$ cat src/rtl/sid_bus_pkg.sv
// Shared types and register map for the SID write-bus initiator.
package sid_bus_pkg;
  localparam logic [2:0] FREQ_LO  = 3'd0;
  localparam logic [2:0] FREQ_HI  = 3'd1;
  localparam logic [2:0] PW_LO    = 3'd2;
  localparam logic [2:0] PW_HI    = 3'd3;
  localparam logic [2:0] ATK_DEC  = 3'd4;
  localparam logic [2:0] SUS_REL  = 3'd5;
  localparam logic [2:0] WAV      = 3'd6;
  localparam logic [2:0] FC_LO    = 3'd0;
  localparam logic [2:0] FC_HI    = 3'd1;
  localparam logic [2:0] RES_FILT = 3'd2;
  localparam logic [2:0] MODE_VOL = 3'd3;
  localparam logic [1:0] VOICE_FILT = 2'd3;

  typedef enum logic [1:0] {IDLE, SETUP, STROBE, HOLD} state_t;

  typedef struct packed {
    logic [1:0] voice;
    logic [2:0] addr;
    logic [7:0] data;
  } sid_cmd_t;
endpackage

$ cat src/rtl/sid_cmd_fifo.sv
// Synchronous command FIFO; head entry is visible on dout while non-empty.
module sid_cmd_fifo
  import sid_bus_pkg::*;
#(
  parameter int DEPTH = 4
) (
  input  logic                     clk,
  input  logic                     rst_n,
  input  logic                     push,
  input  logic                     pop,
  input  sid_cmd_t                 din,
  output sid_cmd_t                 dout,
  output logic [$clog2(DEPTH):0]   count,
  output logic                     empty
);
  localparam int AW = $clog2(DEPTH);

  sid_cmd_t       mem [DEPTH];
  logic [AW-1:0]  wr_ptr, rd_ptr;

  assign dout  = mem[rd_ptr];
  assign empty = (count == '0);

  always_ff @(posedge clk) begin
    if (push) mem[wr_ptr] <= din;
  end

  always_ff @(posedge clk or negedge rst_n) begin
    if (!rst_n) begin
      wr_ptr <= '0;
      rd_ptr <= '0;
      count  <= '0;
    end else begin
      if (push) wr_ptr <= wr_ptr + 1'b1;
      if (pop)  rd_ptr <= rd_ptr + 1'b1;
      case ({push, pop})
        2'b10:   count <= count + 1'b1;
        2'b01:   count <= count - 1'b1;
        default: count <= count;
      endcase
    end
  end
endmodule

$ cat src/rtl/sid_bus_master.sv
// Queues host register writes and replays them onto the SID bus with a
// setup / strobe / hold sequence.
module sid_bus_master
  import sid_bus_pkg::*;
#(
  parameter int FIFO_DEPTH   = 4,
  parameter int SETUP_CYCLES = 1,
  parameter int HOLD_CYCLES  = 1
) (
  input  logic        clk,
  input  logic        rst_n,
  input  logic        cmd_valid,
  output logic        cmd_ready,
  input  logic [1:0]  cmd_voice,
  input  logic [2:0]  cmd_addr,
  input  logic [7:0]  cmd_data,
  output logic [7:0]  bus_ctrl,
  output logic [7:0]  bus_data,
  output logic        idle,
  output logic [15:0] wr_count
);
  localparam int CW   = $clog2(FIFO_DEPTH) + 1;
  localparam int MAXP = (SETUP_CYCLES > HOLD_CYCLES) ? SETUP_CYCLES : HOLD_CYCLES;
  localparam int PW   = $clog2(MAXP + 1);

  state_t         state;
  logic [PW-1:0]  phase;
  logic [CW-1:0]  fifo_count;
  logic           empty, push, pop, last_setup, last_hold;
  sid_cmd_t       head, din;

  assign din        = '{voice: cmd_voice, addr: cmd_addr, data: cmd_data};
  // Ready depends only on registered occupancy, so a same-cycle pop never frees a slot.
  assign cmd_ready  = (fifo_count < CW'(FIFO_DEPTH));
  assign push       = cmd_valid && cmd_ready;
  assign last_setup = (phase == PW'(SETUP_CYCLES - 1));
  assign last_hold  = (phase == PW'(HOLD_CYCLES - 1));
  assign pop        = !empty && ((state == IDLE) || (state == HOLD && last_hold));
  assign idle       = empty && (state == IDLE);

  sid_cmd_fifo #(.DEPTH(FIFO_DEPTH)) u_fifo (
    .clk   (clk),
    .rst_n (rst_n),
    .push  (push),
    .pop   (pop),
    .din   (din),
    .dout  (head),
    .count (fifo_count),
    .empty (empty)
  );

  always_ff @(posedge clk or negedge rst_n) begin
    if (!rst_n) begin
      state    <= IDLE;
      phase    <= '0;
      bus_ctrl <= '0;
      bus_data <= '0;
      wr_count <= '0;
    end else begin
      case (state)
        IDLE: begin
          if (pop) begin
            state    <= SETUP;
            phase    <= '0;
            bus_ctrl <= {3'b000, head.voice, head.addr};
            bus_data <= head.data;
          end
        end
        SETUP: begin
          if (last_setup) begin
            state       <= STROBE;
            phase       <= '0;
            bus_ctrl[7] <= 1'b1;
          end else begin
            phase <= phase + 1'b1;
          end
        end
        STROBE: begin
          state       <= HOLD;
          phase       <= '0;
          bus_ctrl[7] <= 1'b0;
          wr_count    <= wr_count + 16'd1;
        end
        HOLD: begin
          if (!last_hold) begin
            phase <= phase + 1'b1;
          end else if (pop) begin
            state    <= SETUP;
            phase    <= '0;
            bus_ctrl <= {3'b000, head.voice, head.addr};
            bus_data <= head.data;
          end else begin
            state <= IDLE;
          end
        end
        default: state <= IDLE;
      endcase
    end
  end
endmodule

$ cat config.mk
export PLATFORM = ihp-sg13g2
export DESIGN_NAME = sid_bus_master
export DESIGN_NICKNAME = d
export VERILOG_FILES = /design/src/rtl/sid_bus_pkg.sv /design/src/rtl/sid_cmd_fifo.sv /design/src/rtl/sid_bus_master.sv
export SDC_FILE = /design/constraint.sdc
export NUM_CORES = 1
export LEC_CHECK = 0
export BUFFER_PORTS_ARGS = -buffer_cell sg13g2_buf_2
export CAP_MARGIN = 0
export CORE_UTILIZATION = 52
export CTS_BUF_LIST = sg13g2_buf_16
export DETAILED_ROUTE_END_ITERATION = 8
export HOLD_SLACK_MARGIN = 0.03
export PLACE_DENSITY = 0.72
export SETUP_SLACK_MARGIN = 0.4
export SKIP_CTS_REPAIR_TIMING = 1
export SLEW_MARGIN = 20
export SYNTH_ARGS = -nofsm -noshare
export SYNTH_HDL_FRONTEND = slang
export SYNTH_SLANG_ARGS = --single-unit
$ cat constraint.sdc
create_clock -name clk -period 2.26 [get_ports clk]
set_clock_uncertainty 0.05 [all_clocks]
set_input_delay 0.452 -clock clk [delete_from_list [all_inputs] [get_ports clk]]
set_output_delay 0.452 -clock clk [all_outputs]
set_load 0.03 [all_outputs]
==> qor.csv, run 1 <==
stage;metric;value;unit
run_status;status;finished with violations;
clock_tree;CTS tree;built;
timing;Slew headroom;85.3;%
timing;max-fanout violation count;1;
detailed_routing;WL Metal3;4800;um
detailed_routing;Metal4 WL;35;um
setup_path;crit path launch type;register;
detailed_routing;wl on Metal2;5570;um
synthesis;distinct cell type count after synthesis;30;
setup_path;crit path kind;reg2out;
setup_path;WP data required;1760;ps
die;DIE HEIGHT;152;um
clock_tree;Clock Path Buffers;2;
die;num tapcells;0;
placed_design;Detail Placement HPWL;7590;um
synthesis;synthesized instance count;262;
clock_tree;# H-tree levels;4;
global_route;vias in the first global route;2462;
pwr;Static Leak;352;nW
run;Max-cap violations;0;
placed_design;number of buffers added on ports;47;
run_status;failing checks;fanout limit;
clock_tree;Num CTS Buffers;17;
clock_tree;Skew-Pair Late Insertion Delay;210;ps
global_route;first-pass GRT wire length;16900;um
synthesis;yosys synthesis warning count;1;
pwr;Worst VDD drop;0.0161;V
global_route;GR Util All Layers;6.48;%
pwr;Reg power frac;52.2;%
finish;Area Overhead vs Synth;21.8;%
finish;fin cells;386;
detailed_routing;initial DRC count;75;
synthesis;post-synthesis mux area share;23.5;%
synthesis;Synth area leader;dfrbpq_1;
setup_path;Arrival @ worst endpoint;1030;ps
synthesis;#FFs+latches synth;91;
timing;Final Cycle Share;67.8;%
detailed_routing;Routed WL;10400;um
timing;post-route minimum period;1530;ps
synthesis;share of the synthesized area in the top cell type;62.1;%
global_route;remaining global-route overflow;0;
timing;Worst-Margin Slew;369;ps
pwr;Switching Fraction;21.1;%
clock_tree;clock slew at reported path FFs;20;ps
die;Chip Width;152;um
finish;fillers;578;
pwr;Pint;0.00515;W
hold_path;worst min-delay path startpoint;wr_count[15]$_DFFE_PN0P_;
detailed_routing;drt wl/cell;27.0;um
clock_tree;Clock Sinks;91;
synthesis;Seq/Total Area, Yosys;62.1;%
synthesis;share of the synthesized area in compound gates (AO/OA/AOI/OAI);0.936;%
setup_path;RR Startpoint;u_fifo.count[2]$_DFFE_PN0P_;
clock_tree;Root Driver;buf_16;
timing;Max Slew Vio Count;0;
die;row cnt;30;
setup_path;worst setup path startpoint;u_fifo.count[2]$_DFFE_PN0P_;
detailed_routing;vias per std cell;5.69;
finish;Multi-input gate area;2520;um2
synthesis;main combinational cell family by area after synthesis;multiplexers;
finish;share of cells above drive strength 1;20.2;%
timing;Achievable Freq;652;MHz
synthesis;ys flop type;dfrbpq_1;
global_route;initial antenna violation count;0;
finish;register area;4460;um2
pwr;clock network power share;24.1;%
detailed_routing;Top Layer Used;Metal4;
timing;unrepaired setup endpoints after global routing;false;
setup_path;Setup crit end kind;output port;
pwr;switching power;0.00138;W
detailed_routing;Initial DRT Pass Iterations;4;
pwr;Comb pwr share;23.7;%
finish;ANT cells;0;
synthesis;XOR/XNOR Fraction of Synth Area;4.65;%
synthesis;syn avg cell area;27.4;um2
detailed_routing;DR vias;2195;
setup_path;Critical Path Fanout Max;6;
placed_design;RePlAce Congestion;0.486;
timing;Fin Setup TNS;0;ps
detailed_routing;Residual DRC;0;
die;core footprint;13300;um2
hold_path;Hold Crit Class;reg2reg;
die;Die Area;23200;um2
pwr;Final Power;0.00653;W
synthesis;top cells by area in the synthesized netlist;dfrbpq_1 (62%), mux2_1 (15%), mux4_1 (6.9%);
die;initial core utilization;54.0;%
synthesis;Simple-Gate Fraction of Synth Area;6.04;%
synthesis;Post-Syn Area;7180;um2
global_route;largest net degree at the start of global routing;17;
timing;Setup-failing EPs final;0;
timing;Final Hold Vio Count;0;
finish;# nets final;399;
placed_design;dpl cells;364;
detailed_routing;remaining antenna violation count after routing;0;
die;I/O pin count;50;
pwr;power per cell area;746;nW/um2
-- stage by stage --
step                      hold WS [ps]  area [um2]  setup slack, ps  utilization, %
after floorplan                    225        7550              929               -
after global placement             221        7950              631            59.8
after detailed placement           225        7950              581            59.8
after CTS                          233        8740              718            65.8
after global routing               251        8740              581            65.8
final                              231        8740              727            65.8
-- logic make-up (layout without fill, tap and decap cells) --
logic type                Yosys count  after routing
AOI/OAI and AO/OA                   7              7
xor gates and xnor gates           23             23
buffers and inverters              17             89
DFF                                91             91
muxes                              78             78
other                               2             54
and+or+nand+nor                    44             44
-- layer usage --
| layer | global-route usage, % | vias to the layer above |
|---|---|---|
| Metal1 | - | 1213 |
| Metal2 | 15.8 | 971 |
| Metal3 | 10.7 | 11 |
| Metal4 | 0 | 0 |
| Metal5 | 0 | - |
-- placed cells by master (no fill, tap or decap), types with 6 or more instances in the layout --
master / count
dfrbpq_1: 91
mux2_1: 60
tiehi: 52
buf_2: 49
buf_16: 17
xnor2_1: 16
buf_1: 14
mux4_1: 13
inv_1: 8
nand2_1: 8
xor2_1: 7
nand3_1: 6
-- critical path: stages (launching register included) --
cell and delay (ps):
dfrbpq_1 220, nor3_1 290, inv_1 80, nor3_1 90
buf_2 140
-- registers in the layout, indices dropped and copies added, names as in the netlist --
name	flops
u_fifo.count	3
state	2
u_fifo.wr_ptr	2
u_fifo.rd_ptr	2
wr_count	16
u_fifo.mem	52
bus_ctrl	6
bus_data	8
-- power by group through the flow --
stage / Clock (W) / Combinational [W] / Sequential [W]
floorplan: 0 / 0.00117 / 0.00346
global placement: 0 / 0.00154 / 0.00342
detailed placement: 0 / 0.00156 / 0.00343
CTS: 0.00159 / 0.00156 / 0.00342
global route: 0.00166 / 0.00168 / 0.00347
finish: 0.00157 / 0.00155 / 0.00341
-- path summary, 6_finish.rpt --
check | to | slack, ps | cells past startpoint
min reg2reg | wr_count[15]$_DFFE_PN0P_ | 230 | 1
min in group asynchronous | state[1]$_DFFE_PN0P_ | 430 | 1
min | wr_count[15]$_DFFE_PN0P_ | 230 | 1
max reg2reg | u_fifo.mem[2][5]$_DFFE_PP_ | 910 | 5
max in group asynchronous | bus_data[7]$_DFFE_PN0P_ | 1400 | 2
max | idle | 730 | 4
-- synthesized netlist by cell type (4+ instances only) --
cell / number
nand4_1: 4
and2_1: 4
nor2b_1: 4
xnor2_1: 16
buf_1: 4
o21ai_1: 5
buf_2: 6
xor2_1: 7
dfrbpq_1: 91
nand2_1: 8
mux4_1: 13
mux2_2: 5
mux2_1: 60
nand3_1: 6
-- cell type report --
class	instances	share of cell area (%)
clock buffer	17	8.82
clock inverter	5	0.311
inverter	3	0.187
multi-input combinational	152	28.8
sequential	91	51.0
tie	54	4.48
timing repair buffer	64	6.41
Power figures use the tool's default switching activity.
==> inputs of run 2 (changes only) <==
ABC_AREA = 1   (was not set)
clock period = 1.54 ns   (was 2.26 ns; I/O delays follow)
==> run 2 against run 1 <==
  * The flow still finishes with violations (fanout limit)
  * Combinational power is 68% higher
  * Area after synthesis is 1.7% higher
  * Synthesized cell count is 59% higher
  * Via count is 43% higher
  * Critical path type is now reg2reg
  * Largest cell class unchanged
  * Highest routed layer unchanged
==> qor.csv, run 2 <==
stage;metric;value;unit;change
pwr;Comb pwr share;26.3;%;+2.6 points
setup_path;crit path launch type;register;;
setup_path;Setup crit end kind;register;;
placed_design;placed cell area;8260;um2;+4.0%
clock_tree;Clock Sinks;91;;unchanged
synthesis;Simple-Gate Fraction of Synth Area;12.4;%;+6.3 points
setup_path;RR Startpoint;wr_count[0]$_DFFE_PN0P_;;
finish;most frequent cells in the layout;o21ai_1 (94), dfrbpq_1 (84), nand2_1 (64), buf_2 (58), inv_1 (55);;
timing;Final Hold Vio Count;0;;unchanged
run_status;failing checks;fanout limit;;
finish;max FFs per register;52;;unchanged
detailed_routing;drt wl/cell;21.2;um;-22%
synthesis;Post-Syn Area;7300;um2;+1.7%
detailed_routing;WL Metal3;5360;um;+12%
finish;share of cells above drive strength 1;20.4;%;+0.20 points
hold_path;Hold Crit Class;in2reg;;
synthesis;syn avg cell area;17.6;um2;-36%
finish;Area Overhead vs Synth;29.4;%;
pwr;Worst VDD drop;0.0280;V;+74%
die;core footprint;13400;um2;+0.82%
finish;Reg with most FFs;u_fifo.mem;;
run;Max-cap violations;0;;unchanged
synthesis;yosys synthesis warning count;1;;unchanged
placed_design;number of buffers added on ports;47;;unchanged
detailed_routing;Initial DRT Pass Iterations;4;;unchanged
global_route;remaining global-route overflow;0;;unchanged
die;DIE HEIGHT;153;um;+0.67%
placed_design;Detail Placement HPWL;8900;um;+17%
synthesis;distinct cell type count after synthesis;24;;-20%
finish;# nets final;596;;+49%
timing;max-fanout violation count;1;;unchanged
global_route;GR Util All Layers;7.09;%;+0.61 points
clock_tree;# H-tree levels;4;;unchanged
setup_path;WP data required;1590;ps;-170 ps
synthesis;XOR/XNOR Fraction of Synth Area;3.38;%;-1.3 points
clock_tree;Root Driver;buf_16;;
run_status;status;finished with violations;;
synthesis;top cells by area in the synthesized netlist;dfrbpq_1 (61%), o21ai_1 (12%), nand2_1 (6.7%);;
finish;top flop regs;u_fifo.mem (52), wr_count (16), bus_data (8);;
global_route;largest net degree at the start of global routing;17;;unchanged
timing;unrepaired setup endpoints after global routing;true;;
setup_path;crit path kind;reg2reg;;
finish;ANT cells;0;;unchanged
pwr;Switching Fraction;26.0;%;+5.0 points
timing;Max Slew Vio Count;0;;unchanged
timing;post-route minimum period;1370;ps;
pwr;clock network power share;23.7;%;-0.4 points
setup_path;Critical Path Fanout Max;4;;-2
placed_design;RePlAce Congestion;0.468;;-3.6%
detailed_routing;Metal4 WL;189;um;+440%
global_route;initial antenna violation count;0;;unchanged
pwr;Static Leak;315;nW;-10%
synthesis;#FFs+latches synth;91;;unchanged
synthesis;post-synthesis mux area share;3.48;%;-20 points
timing;Achievable Freq;731;MHz;
synthesis;share of the synthesized area in the top cell type;61.1;%;-1.1 points
clock_tree;Num CTS Buffers;17;;unchanged
clock_tree;clock slew at reported path FFs;20;ps;about the same
pwr;Reg power frac;50.0;%;-2.2 points
die;initial core utilization;54.5;%;+0.50 points
timing;Fin Setup TNS;0;ps;unchanged
timing;Final Cycle Share;88.8;%;
timing;Worst-Margin Slew;245;ps;-124 ps
global_route;first-pass GRT wire length;19000;um;+13%
clock_tree;CTS tree;built;;
synthesis;ys flop type;dfrbpq_1;;
timing;Slew headroom;90.2;%;+5.0 points
die;I/O pin count;50;;unchanged
clock_tree;Skew-Pair Late Insertion Delay;210;ps;about the same
synthesis;Post-synth top cells;o21ai_1 (94), dfrbpq_1 (91), nand2_1 (67), inv_1 (47), nor2_1 (22);;
synthesis;cell with the most instances after synthesis;o21ai_1;;
detailed_routing;vias per std cell;5.31;;-6.7%
finish;fin area;9450;um2;+8.0%
detailed_routing;DR vias;3147;;+43%
detailed_routing;initial DRC count;152;;+100%
timing;Setup-failing EPs final;0;;unchanged
pwr;switching power;0.00259;W;+88%
die;Chip Width;153;um;+0.67%
synthesis;Synth area leader;dfrbpq_1;;
synthesis;Seq/Total Area, Yosys;61.1;%;-1.1 points
detailed_routing;Residual DRC;0;;unchanged
pwr;power per cell area;1050;nW/um2;+41%
setup_path;Arrival @ worst endpoint;1410;ps;+380 ps
detailed_routing;wl on Metal2;6990;um;+25%
finish;commonest non-fill, non-tap cell in the layout;o21ai_1;;
detailed_routing;Routed WL;12500;um;+21%
detailed_routing;remaining antenna violation count after routing;0;;unchanged
die;num tapcells;0;;unchanged
die;row cnt;30;;unchanged
synthesis;synthesized instance count;416;;+59%
global_route;vias in the first global route;3120;;+27%
setup_path;worst setup path startpoint;wr_count[0]$_DFFE_PN0P_;;
synthesis;main combinational cell family by area after synthesis;compound AO/OA/AOI/OAI gates;;
pwr;Pint;0.00734;W;+43%
hold_path;worst min-delay path startpoint;cmd_valid;;
die;Die Area;23600;um2;+1.3%
clock_tree;Clock Path Buffers;2;;unchanged
synthesis;share of the synthesized area in compound gates (AO/OA/AOI/OAI);13.8;%;+13 points
finish;fillers;603;;+4.3%
## run 2: changes by cell type after synthesis, sizes merged, moves of 15 or more
cell	delta
nor2	+22
inv	+46
nand2	+64
o21ai	+89
mux2	-51
a21oi	+15
## run 2: power groups by stage
| stage | clock, W | sequential (W) | combinational (W) |
|---|---|---|---|
| 2_1_floorplan | 0 | 0.00509 | 0.00150 |
| 4_1_cts | 0.00237 | 0.00494 | 0.00239 |
| 5_1_grt | 0.00248 | 0.00504 | 0.00291 |
| 3_5_place_dp | 0 | 0.00495 | 0.00237 |
| 6_report | 0.00235 | 0.00497 | 0.00261 |
| 3_3_place_gp | 0 | 0.00494 | 0.00230 |
## run 2: worst max-delay path, stage by stage (launching register included)
cell	delay, ps
dfrbpq_2	200
nand2_2	70
nor3_2	80
nand4_1	160
nor3_2	140
buf_1	100
buf_1	70
buf_1	70
buf_1	80
buf_1	80
nand2_1	60
xnor2_1	90
## run 2: cell families (layout without fill, tap and decap cells)
kind of cell	Yosys count	count (layout)
AO/OA/AOI/OAI	111	111
AND/OR/NAND/NOR	112	112
flip-flops	91	91
buffers and inverters	69	194
other	2	54
multiplexers	14	14
XOR/XNOR	17	17
## run 2: stage by stage
| step | worst slack, ps | utilization [%] | std cells | hold slack [ps] | power, W |
|---|---|---|---|---|---|
| 4_1_cts | 178 | 68.1 | 563 | 212 | 0.00971 |
| 3_5_place_dp | 184 | 61.7 | 531 | 224 | 0.00733 |
| 3_3_place_gp | 282 | 61.7 | 531 | 218 | 0.00724 |
| 5_1_grt | 73.3 | 70.5 | 593 | 214 | 0.0104 |
| 2_1_floorplan | 296 | - | 468 | 210 | 0.00658 |
| 6_report | 172 | 70.5 | 593 | 223 | 0.00993 |
## run 2: area by class of cell
type	count	area [um2]	area share, %
sequential	91	4470	47.3
multi-input combinational	254	2450	26.0
timing repair buffer	113	992	10.5
clock buffer	17	771	8.16
tie	54	392	4.15
inverter	49	283	3.00
clock inverter	15	81.6	0.864
## run 2: path summary, 6_finish.rpt
check                      slack (ps)  cells after the start                     endpoint
max reg2reg                       170                     11      wr_count[9]$_DFFE_PN0P_
min in group asynchronous         260                      1         state[1]$_DFFE_PN0P_
max in group asynchronous         860                      2      bus_data[3]$_DFFE_PN0P_
max                               170                     11      wr_count[9]$_DFFE_PN0P_
min                               220                      3  u_fifo.count[2]$_DFFE_PN0P_
min reg2reg                       230                      1     wr_count[15]$_DFFE_PN0P_
## run 2: metal layers
layer | vias up | global-route usage (%) | part of all wire [%]
Metal2 | 1403 | 17.7 | 56
Metal5 | - | 0 | 0
Metal3 | 33 | 11.4 | 43
Metal4 | 0 | 0 | 1.5
Metal1 | 1711 | - | -
